===== config.mk =====
export PLATFORM = asap7
export DESIGN_NAME = bin2bcd_seq
export DESIGN_NICKNAME = d
export VERILOG_FILES = /design/src/rtl/bin2bcd_pkg.sv /design/src/rtl/bcd_digit_adj.sv /design/src/rtl/bin2bcd_seq.sv
export SDC_FILE = /design/constraint.sdc
export NUM_CORES = 1
export LEC_CHECK = 0
export ABC_CLOCK_PERIOD_IN_PS = 600
export BUFFER_PORTS_ARGS = -buffer_cell BUFx2_ASAP7_75t_R
export CORE_MARGIN = 1.5
export CORE_UTILIZATION = 61
export CORNER = TC
export CTS_BUF_LIST = BUFx16f_ASAP7_75t_R
export CTS_CLUSTER_DIAMETER = 15
export DETAILED_ROUTE_END_ITERATION = 6
export MAX_ROUTING_LAYER = M5
export PLACE_DENSITY = 0.89
export RECOVER_POWER = 100
export SLEW_MARGIN = 20
export SYNTH_ARGS = -nofsm -noshare
export SYNTH_HDL_FRONTEND = slang
export SYNTH_SLANG_ARGS = --single-unit
export TNS_END_PERCENT = 10

===== constraint.sdc =====
# times in ps, capacitances in fF
create_clock -name clk -period 600 [get_ports clk]
set_clock_uncertainty 5 [all_clocks]
set_input_delay 60 -clock clk [delete_from_list [all_inputs] [get_ports clk]]
set_output_delay 60 -clock clk [all_outputs]
set_load 0.5 [all_outputs]

===== src/rtl/bin2bcd_pkg.sv =====
// ---------------------------------------------------------------------------
// bin2bcd_pkg
// Shared types and constants for the sequential binary-to-BCD converter.
//   state_t      : converter FSM states (IDLE / SHIFT / DONE)
//   ADD3_THRESH  : a digit at or above this value is corrected before a shift
//   ADD3_CORR    : correction added to such a digit
// ---------------------------------------------------------------------------
package bin2bcd_pkg;

   typedef enum logic [1:0] {
      IDLE  = 2'd0,
      SHIFT = 2'd1,
      DONE  = 2'd2
   } state_t;

   localparam logic [3:0] ADD3_THRESH = 4'd5;
   localparam logic [3:0] ADD3_CORR   = 4'd3;

endpackage : bin2bcd_pkg


===== src/rtl/bcd_digit_adj.sv =====
// ---------------------------------------------------------------------------
// bcd_digit_adj
// One combinational add-3 correction cell for a single BCD digit.
// A digit >= 5 would become >= 10 after the next doubling, so adding 3
// first makes the carry land in the next digit.
//   digit_in  [3:0] : accumulator digit before correction
//   digit_out [3:0] : corrected digit
// ---------------------------------------------------------------------------
module bcd_digit_adj
   import bin2bcd_pkg::*;
(
   input  logic [3:0] digit_in,
   output logic [3:0] digit_out
);

   always_comb begin
      if (digit_in >= ADD3_THRESH) digit_out = digit_in + ADD3_CORR;
      else                         digit_out = digit_in;
   end

endmodule : bcd_digit_adj


===== src/rtl/bin2bcd_seq.sv =====
// ---------------------------------------------------------------------------
// bin2bcd_seq
// Sequential shift-and-add3 binary-to-BCD converter, one bit per cycle.
//
// Parameters
//   WIDTH  : binary operand width (4..20)
//   DIGITS : number of BCD digits in the result
//
// Ports
//   clk        in   sole clock, rising edge
//   rst_n      in   asynchronous active-low reset
//   in_valid   in   operand present on in_bin
//   in_ready   out  converter is idle and accepts an operand
//   in_bin     in   binary operand [WIDTH-1:0]
//   out_valid  out  result present on out_bcd
//   out_ready  in   consumer takes the result
//   out_bcd    out  BCD result [4*DIGITS-1:0], digit 0 in bits [3:0]
//   busy       out  conversion in progress (SHIFT state)
//   out_blank  out  [DIGITS-1:0] leading-zero blanking flags, only when
//                   BIN2BCD_SEQ_BLANK_EN is defined
//
// Handshake: a transfer happens on a rising edge where valid and ready are
// both 1. The producer holds valid (and data) until that edge; ready may
// depend on state only. Input is taken only in IDLE; anything offered in
// SHIFT or DONE is dropped, not queued. The result stays on out_bcd after
// it is taken until the next operand is accepted.
//
// Timing: the accepting edge loads the operand; WIDTH edges perform the
// shifts; one more edge moves SHIFT->DONE, so out_valid rises WIDTH+1 edges
// after acceptance.
// ---------------------------------------------------------------------------
module bin2bcd_seq
   import bin2bcd_pkg::*;
#(
   parameter int WIDTH  = 10,
   parameter int DIGITS = 4
)(
   input  logic                  clk,
   input  logic                  rst_n,
   input  logic                  in_valid,
   output logic                  in_ready,
   input  logic [WIDTH-1:0]      in_bin,
   output logic                  out_valid,
   input  logic                  out_ready,
   output logic [4*DIGITS-1:0]   out_bcd,
   output logic                  busy
`ifdef BIN2BCD_SEQ_BLANK_EN
   ,
   output logic [DIGITS-1:0]     out_blank
`endif
);

   localparam int BW = 4 * DIGITS;
   localparam int CW = $clog2(WIDTH + 1);

   state_t            state_q;
   state_t            state_d;
   logic [CW-1:0]     count_q;
   logic [WIDTH-1:0]  op_q;
   logic [BW-1:0]     acc_q;
   logic [BW-1:0]     acc_adj;
   logic [BW+WIDTH-1:0] shifted;
   logic              accept;
   logic              shift_en;

   assign accept   = (state_q == IDLE) && in_valid;
   assign shift_en = (state_q == SHIFT) && (count_q != '0);

   // Single time-shared bank of correction cells over the accumulator.
   for (genvar g = 0; g < DIGITS; g++) begin : g_adj
      bcd_digit_adj u_adj (
         .digit_in  (acc_q[4*g +: 4]),
         .digit_out (acc_adj[4*g +: 4])
      );
   end

   // Corrected accumulator and remaining operand bits move left as one word.
   assign shifted = {acc_adj, op_q} << 1;

   // ---------------- FSM: state register ----------------
   always_ff @(posedge clk or negedge rst_n) begin
      if (!rst_n) state_q <= IDLE;
      else        state_q <= state_d;
   end

   // ---------------- FSM: next state ----------------
   always_comb begin
      state_d = state_q;
      case (state_q)
         IDLE:    if (in_valid)         state_d = SHIFT;
         SHIFT:   if (count_q == '0)    state_d = DONE;
         DONE:    if (out_ready)        state_d = IDLE;
         default:                       state_d = IDLE;
      endcase
   end

   // ---------------- FSM: outputs ----------------
   always_comb begin
      in_ready  = (state_q == IDLE);
      out_valid = (state_q == DONE);
      busy      = (state_q == SHIFT);
   end

   // ---------------- datapath ----------------
   always_ff @(posedge clk or negedge rst_n) begin
      if (!rst_n) begin
         count_q <= '0;
         op_q    <= '0;
         acc_q   <= '0;
      end else if (accept) begin
         count_q <= CW'(WIDTH);
         op_q    <= in_bin;
         acc_q   <= '0;
      end else if (shift_en) begin
         count_q <= count_q - CW'(1);
         op_q    <= shifted[WIDTH-1:0];
         acc_q   <= shifted[BW+WIDTH-1:WIDTH];
      end
   end

   assign out_bcd = acc_q;

`ifdef BIN2BCD_SEQ_BLANK_EN
   // Bit i set when digit i and every digit above it are zero. Digit 0 is
   // never blanked so a zero result still shows one digit. Gated by
   // out_valid so the flags read 0 outside DONE, including in reset.
   always_comb begin
      logic zero_above;
      zero_above = 1'b1;
      out_blank  = '0;
      for (int i = DIGITS - 1; i >= 1; i--) begin
         zero_above   = zero_above && (acc_q[4*i +: 4] == 4'd0);
         out_blank[i] = zero_above && out_valid;
      end
   end
`endif

endmodule : bin2bcd_seq


==> parameters.txt, run 1 <==
Parameter                              Value

Run status
  Outcome    complete, no violations

Setup path
  Crit. Startpoint    state_q[1]$_DFFE_PN0P_
  Required time worst endpoint    just over 600 ps
  FF-to-FF Start    state_q[1]$_DFFE_PN0P_
  Crit Path Max Fanout    29
  Critical Setup Path Class    reg2reg
  Kind of launch point of the worst setup path    flop
  Data arrival at the endpoint of the critical path    approximately 330 ps
  Worst Setup End Kind    flop

Final layout
  Most frequent standard cell in the layout excluding fill and tap cells    INVx1_ASAP7_75t_R
  Combined flip-flop and latch cell area    approximately 12 sq um
  Most used cells in the layout excluding fill and tap cells    INVx1_ASAP7_75t_R (33), DFFASRHQNx1_ASAP7_75t_R (32), TIEHIx1_ASAP7_75t_R (32), BUFx2_ASAP7_75t_R (32), AO21x1_ASAP7_75t_R (17)
  NumNets Final    250
  Share of final-layout standard cells stronger than drive strength 1    30.0%
  Area taken by multi-input logic gates    10.9 sq um
  Area growth from synthesis to layout    22.6%
  Antenna cell count    0
  Finished layout cell area    31.3 sq um
  FILL cells    around 190

Detailed routing
  Final routed wire length divided by cell count    1.65 um
  Via-to-Cell Ratio    6.63
  Detailed-router iteration count before antenna repair    2
  Number of remaining DRC errors    0
  Drt total wl    468 um
  Number of routed nets with antenna violations    0
  Vias    1877
  Number of design-rule violations left by the first detailed-router iteration    78

Floorplanning
  Number of top-level pins    33
  Initial standard-cell utilization of the core    between 60% and 70%
  Die width    9.47 um
  Area of the core    39.9 sq um
  Number of core rows    23
  Full die area    about 90 sq um
  Overall die height    9.47 um

Clocking
  Number of buffers added by the clock tree synthesis step    5
  H-tree levels    2
  Number of buffers between clock root and the deepest sink    2
  CTS tree    built
  Clock-pin transition on the worst setup and hold timing paths    9 ps
  Clock insertion delay at the later pin of the skew report    around 40 ps
  Post-CTS setup-driven buffer insertion count    0
  Number of clock sinks    32
  Hold bufs inserted after CTS    0
  Cts repair resizes    0
  CTS root buffer    BUFx16f_ASAP7_75t_R

Timing
  Number of hold-slack violations in the final timing report    0
  Tcrit/Tclk final    52.1%
  Worst slew pin tran    about 180 ps
  Total setup violations reported at the end of the flow    0
  Worst max-slew margin expressed relative to the limit    42.3%
  Period minus WS final    312 ps
  Setup Total Neg Slack    0 ps
  Achievable clock frequency    3200 MHz
  RSZ-0062 raised after global routing    no
  Number of pins exceeding their max-slew limit in the final report    0
  Hold slack    36.0 ps

Global route
  Total grt overflow    0
  GRT Util Overall    8.86%
  Global-route wire length before repair    784 um
  Maximum number of pins on one net before global-route repair    33
  Vias in the first global route    1743

Logic synthesis
  Instance count of the mapped netlist    174
  Average cell area after synthesis    between 0.1 and 0.15 sq um
  Post-synth design cell area    between 20 and 30 sq um
  Post-synth top flop    DFFASRHQNx1_ASAP7_75t_R
  Post-synthesis register bit count    32
  Count of cell types in the netlist    28
  Async set-reset flop share out of synthesis    100%
  Part of the Yosys area used for sequential elements    about 48%
  Yosys synthesis warning count    1

Placed design
  Routability congestion estimate from global placement    0.567
  Count of input and output buffers    32
  Placed cell area    29.7 sq um
  HPWL after detailed placement    around 330 um

Power
  Overall power of the completed layout    0.386 mW
  Worst supply voltage drop on vdd    roughly 4600 uV
  Total leakage power    20.5 nW
  Pwr per Cell Area    roughly 12000 mW/mm^2

Hold path
  Worst hold path class    in2async

Run
  Number of maximum-capacitance violations    0
[synth_stat cells, drive strengths merged, types with 5 or more instances]
master,count,area [sq um]
INV,33,1.46
DFFASRHQN,32,12.1
AO21,24,2.20
AO32,14,1.63
AND2,8,0.700
BUF,8,0.904
NOR2,7,0.612
OR3,7,0.612
AND4,6,0.671
AO221,5,0.729
NAND2,5,0.437
OAI21,5,0.583
[layout make-up]
cell class                      count  area share, %
Tap cell                           46           4.29
Multi-Input combinational cell    100           34.7
Inverter                           33           4.61
Clock buffer                        5           5.13
Clock inverter                      3          0.559
Timing Repair Buffer               32           7.46
Sequential cell                    32           38.8
Tie cell                           32           4.47
[worst max-delay path, stage by stage, from the launching register on]
cell and delay, ps:
DFFASRHQNx1_ASAP7_75t_R 82, INVx1_ASAP7_75t_R 36, NOR3x1_ASAP7_75t_R 93, AND4x2_ASAP7_75t_R 50, AO221x1_ASAP7_75t_R 21
[sequential cells by signal (all words and copies together), names as in the netlist]
register	cells
state_q	2
out_bcd	16
op_q	10
count_q	4
[path summary, 6_finish.rpt]
path                                           end  slack (ps)  cells after the start
setup / recovery           out_bcd[11]$_DFFE_PN0P_         288                      4
hold / removal              out_bcd[6]$_DFFE_PN0P_          36                      1
setup reg to reg           out_bcd[11]$_DFFE_PN0P_         288                      4
hold reg to reg             out_bcd[0]$_DFFE_PN0P_          53                      1
max in group asynchronous   out_bcd[8]$_DFFE_PN0P_         519                      1
min in group clk               op_q[0]$_DFFE_PN0P_          40                      2
[power breakdown]
part | internal, mW | leakage [nW] | total (mW) | switching, mW
combinational | 0.0885 | 12.5 | 0.174 | 0.0857
sequential | 0.0966 | 5.25 | 0.126 | 0.0291
clock | 0.0586 | 2.71 | 0.0860 | 0.0274
total | 0.244 | 20.5 | 0.386 | 0.142
[stage by stage]
step / setup slack [ps] / utilization (%) / instances
2_1_floorplan: 369 / - / 205
3_3_place_gp: 318 / 74.3 / 275
3_5_place_dp: 315 / 74.3 / 275
4_1_cts: 314 / 78.8 / 283
5_1_grt: 278 / 78.4 / 283
6_report: 288 / 78.4 / 283
[cells by family after synthesis]
| kind of cell | Yosys count | share of synthesized area (%) |
|---|---|---|
| AOI/OAI and AO/OA | 59 | 26.0 |
| buffers and inverters | 41 | 9.25 |
| and+or+nand+nor | 38 | 15.2 |
| DFF | 32 | 47.5 |
| xor gates and xnor gates | 3 | 1.88 |
| other | 1 | 0.171 |
[per-layer routing]
| metal | vias to the layer above | wire (um) | global-route usage (%) |
|---|---|---|---|
| M3 | 137 | 226 | 13.1 |
| M4 | 27 | 46 | 2.66 |
| M1 | 700 | - | - |
| M7 | - | 0 | - |
| M5 | 0 | 21 | 2.62 |
| M6 | 0 | 0 | - |
| M2 | 1013 | 173 | 14.9 |
No activity file was read; power rests on OpenSTA's default activity.
==> inputs of run 2 (changes only) <==
- ABC_AREA: unset -> 1
- ABC_CLOCK_PERIOD_IN_PS: 600 -> 257
- CORE_UTILIZATION: 61 -> 53
- PLACE_DENSITY: 0.89 -> 0.81
- clock period: 600 -> 257 ps (I/O delays scaled with it)
==> parameters.txt, run 2 <==
Parameter                              Value

Run status
  Outcome    complete, no violations (unchanged)

Logic synthesis
  Most frequent cell after synthesis    INVx1_ASAP7_75t_R
  Instance count of the mapped netlist    236 (was 174)
  Library cell with the largest summed area after synthesis    DFFASRHQNx1_ASAP7_75t_R (unchanged)
  Yosys synthesis warning count    1 (unchanged)
  Top cells by instance count after synthesis    INVx1_ASAP7_75t_R (43), DFFASRHQNx1_ASAP7_75t_R (32), OAI21x1_ASAP7_75t_R (26) (was DFFASRHQNx1_ASAP7_75t_R (32), INVx1_ASAP7_75t_R (32), AO21x1_ASAP7_75t_R (17))
  Count of cell types in the netlist    24 (was 28)
  Area share of the leading cell type in the synthesized netlist    33.0% (was 47.5%)
  Part of the Yosys area used for sequential elements    33.0% (was 47.5%)
  Post-synthesis register bit count    32 (unchanged)
  Post-synth design cell area    36.7 sq um (was 25.5 sq um)
  Async set-reset flop share out of synthesis    100% (unchanged)
  Top cells by area in the synthesized netlist    DFFASRHQNx1_ASAP7_75t_R (33%), NAND3x2_ASAP7_75t_R (16%), NAND2x2_ASAP7_75t_R (9.5%) (was DFFASRHQNx1_ASAP7_75t_R (48%), AO32x1_ASAP7_75t_R (6.4%), AO21x1_ASAP7_75t_R (5.8%))
  Average cell area after synthesis    0.156 sq um (was 0.147 sq um)
  Post-synth top flop    DFFASRHQNx1_ASAP7_75t_R (unchanged)

Floorplanning
  Initial standard-cell utilization of the core    54.9% (was 64.0%)
  Full die area    128 sq um (was 89.7 sq um)
  Number of core rows    30 (was 23)
  Number of top-level pins    33 (unchanged)
  Area of the core    66.9 sq um (was 39.9 sq um)
  Overall die height    11.3 um (was 9.47 um)
  Die width    11.3 um (was 9.47 um)

Placed design
  HPWL after detailed placement    463 um (was 326 um)
  Routability congestion estimate from global placement    0.534 (was 0.567)
  Placed cell count    368 (was 275)
  Count of input and output buffers    32 (unchanged)

Global route
  Total grt overflow    0 (unchanged)
  Global-route wire length before repair    1010 um (was 784 um)
  GRT Util Overall    8.04% (was 8.86%)
  Maximum number of pins on one net before global-route repair    33 (unchanged)
  Vias in the first global route    2164 (was 1743)

Final layout
  Antenna cell count    0 (unchanged)
  Most used cells in the layout excluding fill and tap cells    INVx1_ASAP7_75t_R (43), BUFx2_ASAP7_75t_R (39), DFFASRHQNx1_ASAP7_75t_R (32), TIEHIx1_ASAP7_75t_R (32), OAI21x1_ASAP7_75t_R (26) (was INVx1_ASAP7_75t_R (33), DFFASRHQNx1_ASAP7_75t_R (32), TIEHIx1_ASAP7_75t_R (32), BUFx2_ASAP7_75t_R (32), AO21x1_ASAP7_75t_R (17))
  Most frequent standard cell in the layout excluding fill and tap cells    INVx1_ASAP7_75t_R (unchanged)
  Area growth from synthesis to layout    21.0% (was 22.6%)
  Non-filler instance count after layout    379 (was 283)
  Share of final-layout standard cells stronger than drive strength 1    38.9% (was 30.0%)
  NumNets Final    332 (was 250)
  Number of flip-flops under the largest register name    16 (unchanged)
  Util after Layout    66.4% (was 78.4%)

Power
  Overall power of the completed layout    1.36 mW (was 0.386 mW)
  Pwr per Cell Area    30700 mW/mm^2 (was 12300 mW/mm^2)
  Worst supply voltage drop on vdd    9840 uV (was 4560 uV)
  Total leakage power    30.6 nW (was 20.5 nW)

Detailed routing
  Via-to-Cell Ratio    5.80 (was 6.63)
  Number of routed nets with antenna violations    0 (unchanged)
  Amount of wire on M3 after detailed routing    314 um (was 226 um)
  M2 routed wirelength after detailed routing    201 um (was 173 um)
  Number of design-rule violations left by the first detailed-router iteration    58 (was 78)
  Detailed-router iteration count before antenna repair    3 (was 2)
  Detailed-routed wire length on M4    37 um (was 46 um)
  Vias    2200 (was 1877)
  Number of remaining DRC errors    0 (unchanged)
  Drt total wl    578 um (was 468 um)
  Final routed wire length divided by cell count    1.53 um (was 1.65 um)

Clocking
  Number of buffers between clock root and the deepest sink    2 (unchanged)
  Cts repair resizes    0 (unchanged)
  CTS tree    built (unchanged)
  Clock insertion delay at the later pin of the skew report    40 ps (about the same)
  CTS root buffer    BUFx16f_ASAP7_75t_R (unchanged)
  Number of buffers added by the clock tree synthesis step    5 (unchanged)
  Hold bufs inserted after CTS    0 (unchanged)
  Clock-pin transition on the worst setup and hold timing paths    10 ps (was 9 ps)
  Number of clock sinks    32 (unchanged)
  H-tree levels    2 (unchanged)

Setup path
  Kind of launch point of the worst setup path    flop (unchanged)
  Crit. Startpoint    count_q[1]$_DFFE_PN0P_ (was state_q[1]$_DFFE_PN0P_)
  Required time worst endpoint    271 ps (was 614 ps)
  Critical Setup Path Class    reg2reg (unchanged)
  Crit Path Max Fanout    13 (was 29)
  FF-to-FF Start    count_q[1]$_DFFE_PN0P_ (was state_q[1]$_DFFE_PN0P_)
  Worst setup slack for register-to-register paths    7 ps (was 288 ps)
  Data arrival at the endpoint of the critical path    265 ps (was 327 ps)
  Worst Setup End Kind    flop (unchanged)
  R2r worst-path depth    6 (was 4)

Timing
  Tcrit/Tclk final    97.4% (was 52.1%)
  Worst max-slew margin expressed relative to the limit    53.0% (was 42.3%)
  RSZ-0062 raised after global routing    no (unchanged)
  Setup Total Neg Slack    0 ps (unchanged)
  Number of hold-slack violations in the final timing report    0 (unchanged)
  Number of pins exceeding their max-slew limit in the final report    0 (unchanged)
  Period minus WS final    250 ps (was 312 ps)
  Hold slack    0.511 ps (was 36.0 ps)
  Achievable clock frequency    3990 MHz (was 3200 MHz)
  Total setup violations reported at the end of the flow    0 (unchanged)
  Worst slew pin tran    150 ps (was 185 ps)

Hold path
  Worst hold path class    in2reg (was in2async)
  Number of instances on the worst hold path    3
  Hold path startpoint    in_bin[0]

Run
  Number of maximum-capacitance violations    0 (unchanged)
==> run 2: cell count changes after synthesis, moves of 11 or more <==
cell,delta
INVx1_ASAP7_75t_R,+11
NAND2x2_ASAP7_75t_R,+24
AO32x1_ASAP7_75t_R,-13
AO21x1_ASAP7_75t_R,-16
OAI21x1_ASAP7_75t_R,+21
NAND3x2_ASAP7_75t_R,+19
AOI21x1_ASAP7_75t_R,+22
==> run 2: per-layer routing <==
metal  track usage, %  vias to the layer above  part of all wire (%)
M1                  -                      847                     -
M7                  -                        -                     0
M4               1.53                       28                   6.4
M2               13.4                     1229                    35
M3               12.7                       96                    54
M6                  -                        0                     0
M5               2.41                        0                   4.0
==> run 2: stage by stage <==
step                      area (sq um)  worst slack, ps
after global placement            42.6             1.13
after CTS                         44.6             7.39
after detailed placement          42.6            -2.77
after global routing              44.4             2.04
final                             44.4             6.56
after floorplan                   38.1             9.93
==> run 2: power by group <==
group / internal (mW) / switching, mW
Clock: 0.137 / 0.0654
Sequential: 0.234 / 0.0631
Combinational: 0.331 / 0.533
==> run 2: logic make-up (layout without fill, tap and decap cells) <==
kind of cell	count (synthesis)	count (layout)	share of synthesized area, %
AO/OA/AOI/OAI	54	54	17.1
XOR/XNOR	6	6	2.62
buffers and inverters	58	110	10.3
flip-flops	32	32	33.0
other	1	32	0.119
AND/OR/NAND/NOR	85	85	36.8
==> run 2: what timing repair did <==
action	in CTS	in global routing
setup buffers	2	1
hold endpoints to repair	0	0
setup endpoints to repair	6	1
pin swaps	0	0
==> run 2: area by class of cell <==
class | count | area [sq um]
clock buffer | 5 | 1.60
clock inverter | 3 | 0.175
fill | 339 | 22.5
inverter | 45 | 2.07
multi-input combinational | 145 | 20.6
sequential | 32 | 12.1
tap | 60 | 1.75
tie | 32 | 1.40
timing repair buffer | 57 | 4.65
==> run 2: worst paths after layout <==
path / endpoint
max: op_q[4]$_DFFE_PN0P_
min reg2reg: out_bcd[11]$_DFFE_PN0P_
min: op_q[0]$_DFFE_PN0P_
min in group asynchronous: op_q[1]$_DFFE_PN0P_
max reg2reg: op_q[4]$_DFFE_PN0P_
max in group asynchronous: op_q[4]$_DFFE_PN0P_
==> run 2: critical path: stages (launching register included) <==
cell	delay, ps
DFFASRHQNx1_ASAP7_75t_R	81
NAND2x2_ASAP7_75t_R	22
NOR2x1_ASAP7_75t_R	20
AOI21x1_ASAP7_75t_R	29
BUFx6f_ASAP7_75t_R	34
AOI21x1_ASAP7_75t_R	18
NAND2x2_ASAP7_75t_R	16
==> inputs of run 3 (changes only) <==
- MAX_ROUTING_LAYER: M5 -> unset
==> parameters.txt, run 3 (same netlist as run 2, synthesis figures left out) <==
Parameter                              Value

Clocking
  CTS tree    built (unchanged)
  Number of buffers added by the clock tree synthesis step    5 (unchanged)
  Hold bufs inserted after CTS    0 (unchanged)
  Number of buffers between clock root and the deepest sink    2 (unchanged)
  Clock insertion delay at the later pin of the skew report    40 ps (about the same)
  Number of clock sinks    32 (unchanged)
  CTS root buffer    BUFx16f_ASAP7_75t_R (unchanged)
  H-tree levels    2 (unchanged)
  Clock-pin transition on the worst setup and hold timing paths    10 ps (about the same)

Detailed routing
  Amount of wire on M3 after detailed routing    316 um (was 314 um)
  Via-to-Cell Ratio    5.77 (was 5.80)
  Number of routed nets with antenna violations    0 (unchanged)
  Drt total wl    581 um (was 578 um)
  M2 routed wirelength after detailed routing    203 um (was 201 um)
  Number of remaining DRC errors    0 (unchanged)
  Final routed wire length divided by cell count    1.53 um (about the same)
  Detailed-routed wire length on M4    34 um (was 37 um)
  Detailed-router iteration count before antenna repair    4 (was 3)
  Vias    2186 (was 2200)
  Highest layer used for signal routing    M5 (unchanged)
  Number of design-rule violations left by the first detailed-router iteration    42 (was 58)

Global route
  GRT Util Overall    6.13% (was 8.04%)
  Global-route wire length before repair    1010 um (about the same)
  Maximum number of pins on one net before global-route repair    33 (unchanged)
  Vias in the first global route    2164 (unchanged)
  Total grt overflow    0 (unchanged)

Placed design
  Count of input and output buffers    32 (unchanged)
  Worst-case setup slack after placement    -2.58 ps (was -2.77 ps)
  HPWL after detailed placement    470 um (was 463 um)
  Routability congestion estimate from global placement    0.510 (was 0.534)

Final layout
  NumNets Final    332 (unchanged)
  Combined flip-flop and latch cell area    12.1 sq um (unchanged)
  Area taken by multi-input logic gates    20.8 sq um (was 20.6 sq um)
  Share of final-layout standard cells stronger than drive strength 1    39.8% (was 38.9%)
  Number of flip-flops under the largest register name    16 (unchanged)
  Area growth from synthesis to layout    21.8% (was 21.0%)
  Most used cells in the layout excluding fill and tap cells    INVx1_ASAP7_75t_R (43), DFFASRHQNx1_ASAP7_75t_R (32), TIEHIx1_ASAP7_75t_R (32), BUFx2_ASAP7_75t_R (32), OAI21x1_ASAP7_75t_R (26) (was INVx1_ASAP7_75t_R (43), BUFx2_ASAP7_75t_R (39), DFFASRHQNx1_ASAP7_75t_R (32), TIEHIx1_ASAP7_75t_R (32), OAI21x1_ASAP7_75t_R (26))
  FILL cells    324 (was 339)
  Most frequent standard cell in the layout excluding fill and tap cells    INVx1_ASAP7_75t_R (unchanged)
  Antenna cell count    0 (unchanged)

Setup path
  WP buf/inv    2 (was 1)
  Critical Path Slowest Stage Cell    DFFASRHQNx1_ASAP7_75t_R (unchanged)
  Worst setup slack for register-to-register paths    6 ps (was 7 ps)
  Critical Setup Path Class    reg2reg (unchanged)
  Family with the most delay on the worst path    buffers and inverters (was flip-flops)
  Crit Path Max Fanout    8 (was 13)
  Stage delay of the slowest cell on the critical path    72 ps (was 81 ps)
  Worst Setup End Kind    flop (unchanged)
  R2r worst-path depth    5 (was 6)
  FF-to-FF End    out_bcd[13]$_DFFE_PN0P_ (was op_q[4]$_DFFE_PN0P_)
  FF-to-FF Start    state_q[0]$_DFFE_PN0P_ (was count_q[1]$_DFFE_PN0P_)
  Required time worst endpoint    273 ps (was 271 ps)
  Data arrival at the endpoint of the critical path    267 ps (was 265 ps)
  Kind of launch point of the worst setup path    flop (unchanged)
  Sequence of cells on the critical path    BUFx3, NAND3x2, BUFx3, NAND3x2, NAND2x2 (was NAND2x2, NOR2x1, AOI21x1, BUFx6f, AOI21x1, NAND2x2)

Floorplanning
  Number of top-level pins    33 (unchanged)
  Full die area    128 sq um (unchanged)
  Die width    11.3 um (unchanged)
  Area of the core    66.9 sq um (unchanged)
  Initial standard-cell utilization of the core    54.9% (unchanged)
  Overall die height    11.3 um (unchanged)
  Number of core rows    30 (unchanged)

Power
  Internal power component    0.712 mW (was 0.702 mW)
  Pwr per Cell Area    30900 mW/mm^2 (was 30700 mW/mm^2)
  Worst supply voltage drop on vdd    8610 uV (was 9840 uV)
  Overall power of the completed layout    1.38 mW (was 1.36 mW)
  Switching share of power    48.5% (about the same)
  Total leakage power    31.2 nW (was 30.6 nW)
  Sequential group share of total power    21.6% (was 21.8%)
  Fraction of power consumed by the clock network    14.9% (was 14.8%)
  Sw power    0.670 mW (was 0.661 mW)
  Comb power frac    63.5% (was 63.3%)

Hold path
  Hold path endpoint    op_q[0]$_DFFE_PN0P_ (unchanged)
  Worst hold path class    in2reg (unchanged)
  Hold path startpoint    in_bin[0] (unchanged)
  Number of instances on the worst hold path    3 (unchanged)

Timing
  Number of hold-slack violations in the final timing report    0 (unchanged)
  Period minus WS final    251 ps (was 250 ps)
  Hold slack    1.58 ps (was 0.511 ps)
  Total setup violations reported at the end of the flow    0 (unchanged)
  Number of pins exceeding their max-slew limit in the final report    0 (unchanged)
  Setup slack after layout    6.14 ps (was 6.56 ps)
  Tcrit/Tclk final    97.6% (was 97.4%)
  Worst slew pin tran    148 ps (was 150 ps)
  Achievable clock frequency    3990 MHz (about the same)
  Worst max-slew margin expressed relative to the limit    53.9% (was 53.0%)

Run
  Number of maximum-capacitance violations    0 (unchanged)

Run status
  Outcome    complete, no violations (unchanged)
==> run 3: cell count changes in the layout (fill, tap and decap cells not counted) <==
cell,previous run,this run
BUFx2_ASAP7_75t_R,39,32
BUFx3_ASAP7_75t_R,14,21
INVx2_ASAP7_75t_R,3,1
INVx3_ASAP7_75t_R,0,1
INVx4_ASAP7_75t_R,1,2
NAND2x1_ASAP7_75t_R,12,10
NAND2x2_ASAP7_75t_R,22,24
NOR2x1_ASAP7_75t_R,14,13
NOR2x2_ASAP7_75t_R,0,1
==> run 3: stage by stage <==
stage / utilization (%) / setup TNS [ps] / cells / area [sq um]
2_1_floorplan: - / 0 / 267 / 38.1
3_3_place_gp: 63.6 / 0 / 368 / 42.6
3_5_place_dp: 63.6 / -3.67 / 368 / 42.6
4_1_cts: 66.6 / 0 / 378 / 44.6
5_1_grt: 66.8 / -0.442 / 379 / 44.7
6_report: 66.8 / 0 / 379 / 44.7
==> run 3: final cells by class <==
type                    count  share of cell area, %
clock buffers               5                   3.59
clock inverters             3                  0.489
inverters                  45                   4.63
multi-input cells         145                   46.5
flip-flops and latches     32                   27.1
well taps                  60                   3.91
tie cells                  32                   3.13
repair buffers             57                   10.6
==> run 3: tightest hold or removal path, delay by kind of cell <==
family / cells / cell delay (ps)
buffers and inverters: 2 / 24
AO/OA/AOI/OAI: 1 / 9
==> run 3: how the worst max path moves through the flow <==
stage                                 startpoint                      end  slack [ps]  cells past startpoint
final                     state_q[0]$_DFFE_PN0P_  out_bcd[13]$_DFFE_PN0P_           6                      5
after global routing      count_q[1]$_DFFE_PN0P_      op_q[4]$_DFFE_PN0P_        -0.4                      6
after CTS                 count_q[0]$_DFFE_PN0P_      op_q[4]$_DFFE_PN0P_           7                      6
after detailed placement  state_q[1]$_DFFE_PN0P_   count_q[1]$_DFFE_PN0P_          -3                      6
after global placement    state_q[1]$_DFFE_PN0P_   count_q[1]$_DFFE_PN0P_           1                      6
after floorplan           state_q[0]$_DFFE_PN0P_      op_q[1]$_DFFE_PN0P_          10                      4
==> run 3: repair_timing <==
item / CTS / global route
gates resized for setup: 0 / 1
endpoints found under the setup margin: 5 / 1
pin swaps: 0 / 1
setup buffers: 2 / 1
==> run 3: power by group through the flow <==
stage / Sequential, mW / Clock (mW) / Combinational [mW]
floorplan: 0.296 / 0 / 0.766
global placement: 0.301 / 0 / 0.859
CTS: 0.299 / 0.208 / 0.879
global route: 0.303 / 0.215 / 0.925
finish: 0.298 / 0.206 / 0.878
detailed placement: 0.303 / 0 / 0.871
==> run 3: metal layers <==
| metal | track usage [%] | vias up |
|---|---|---|
| M7 | 0 | - |
| M6 | 0 | 0 |
| M5 | 2.24 | 0 |
| M4 | 1.60 | 30 |
| M3 | 13.0 | 87 |
| M2 | 12.9 | 1221 |
| M1 | - | 848 |
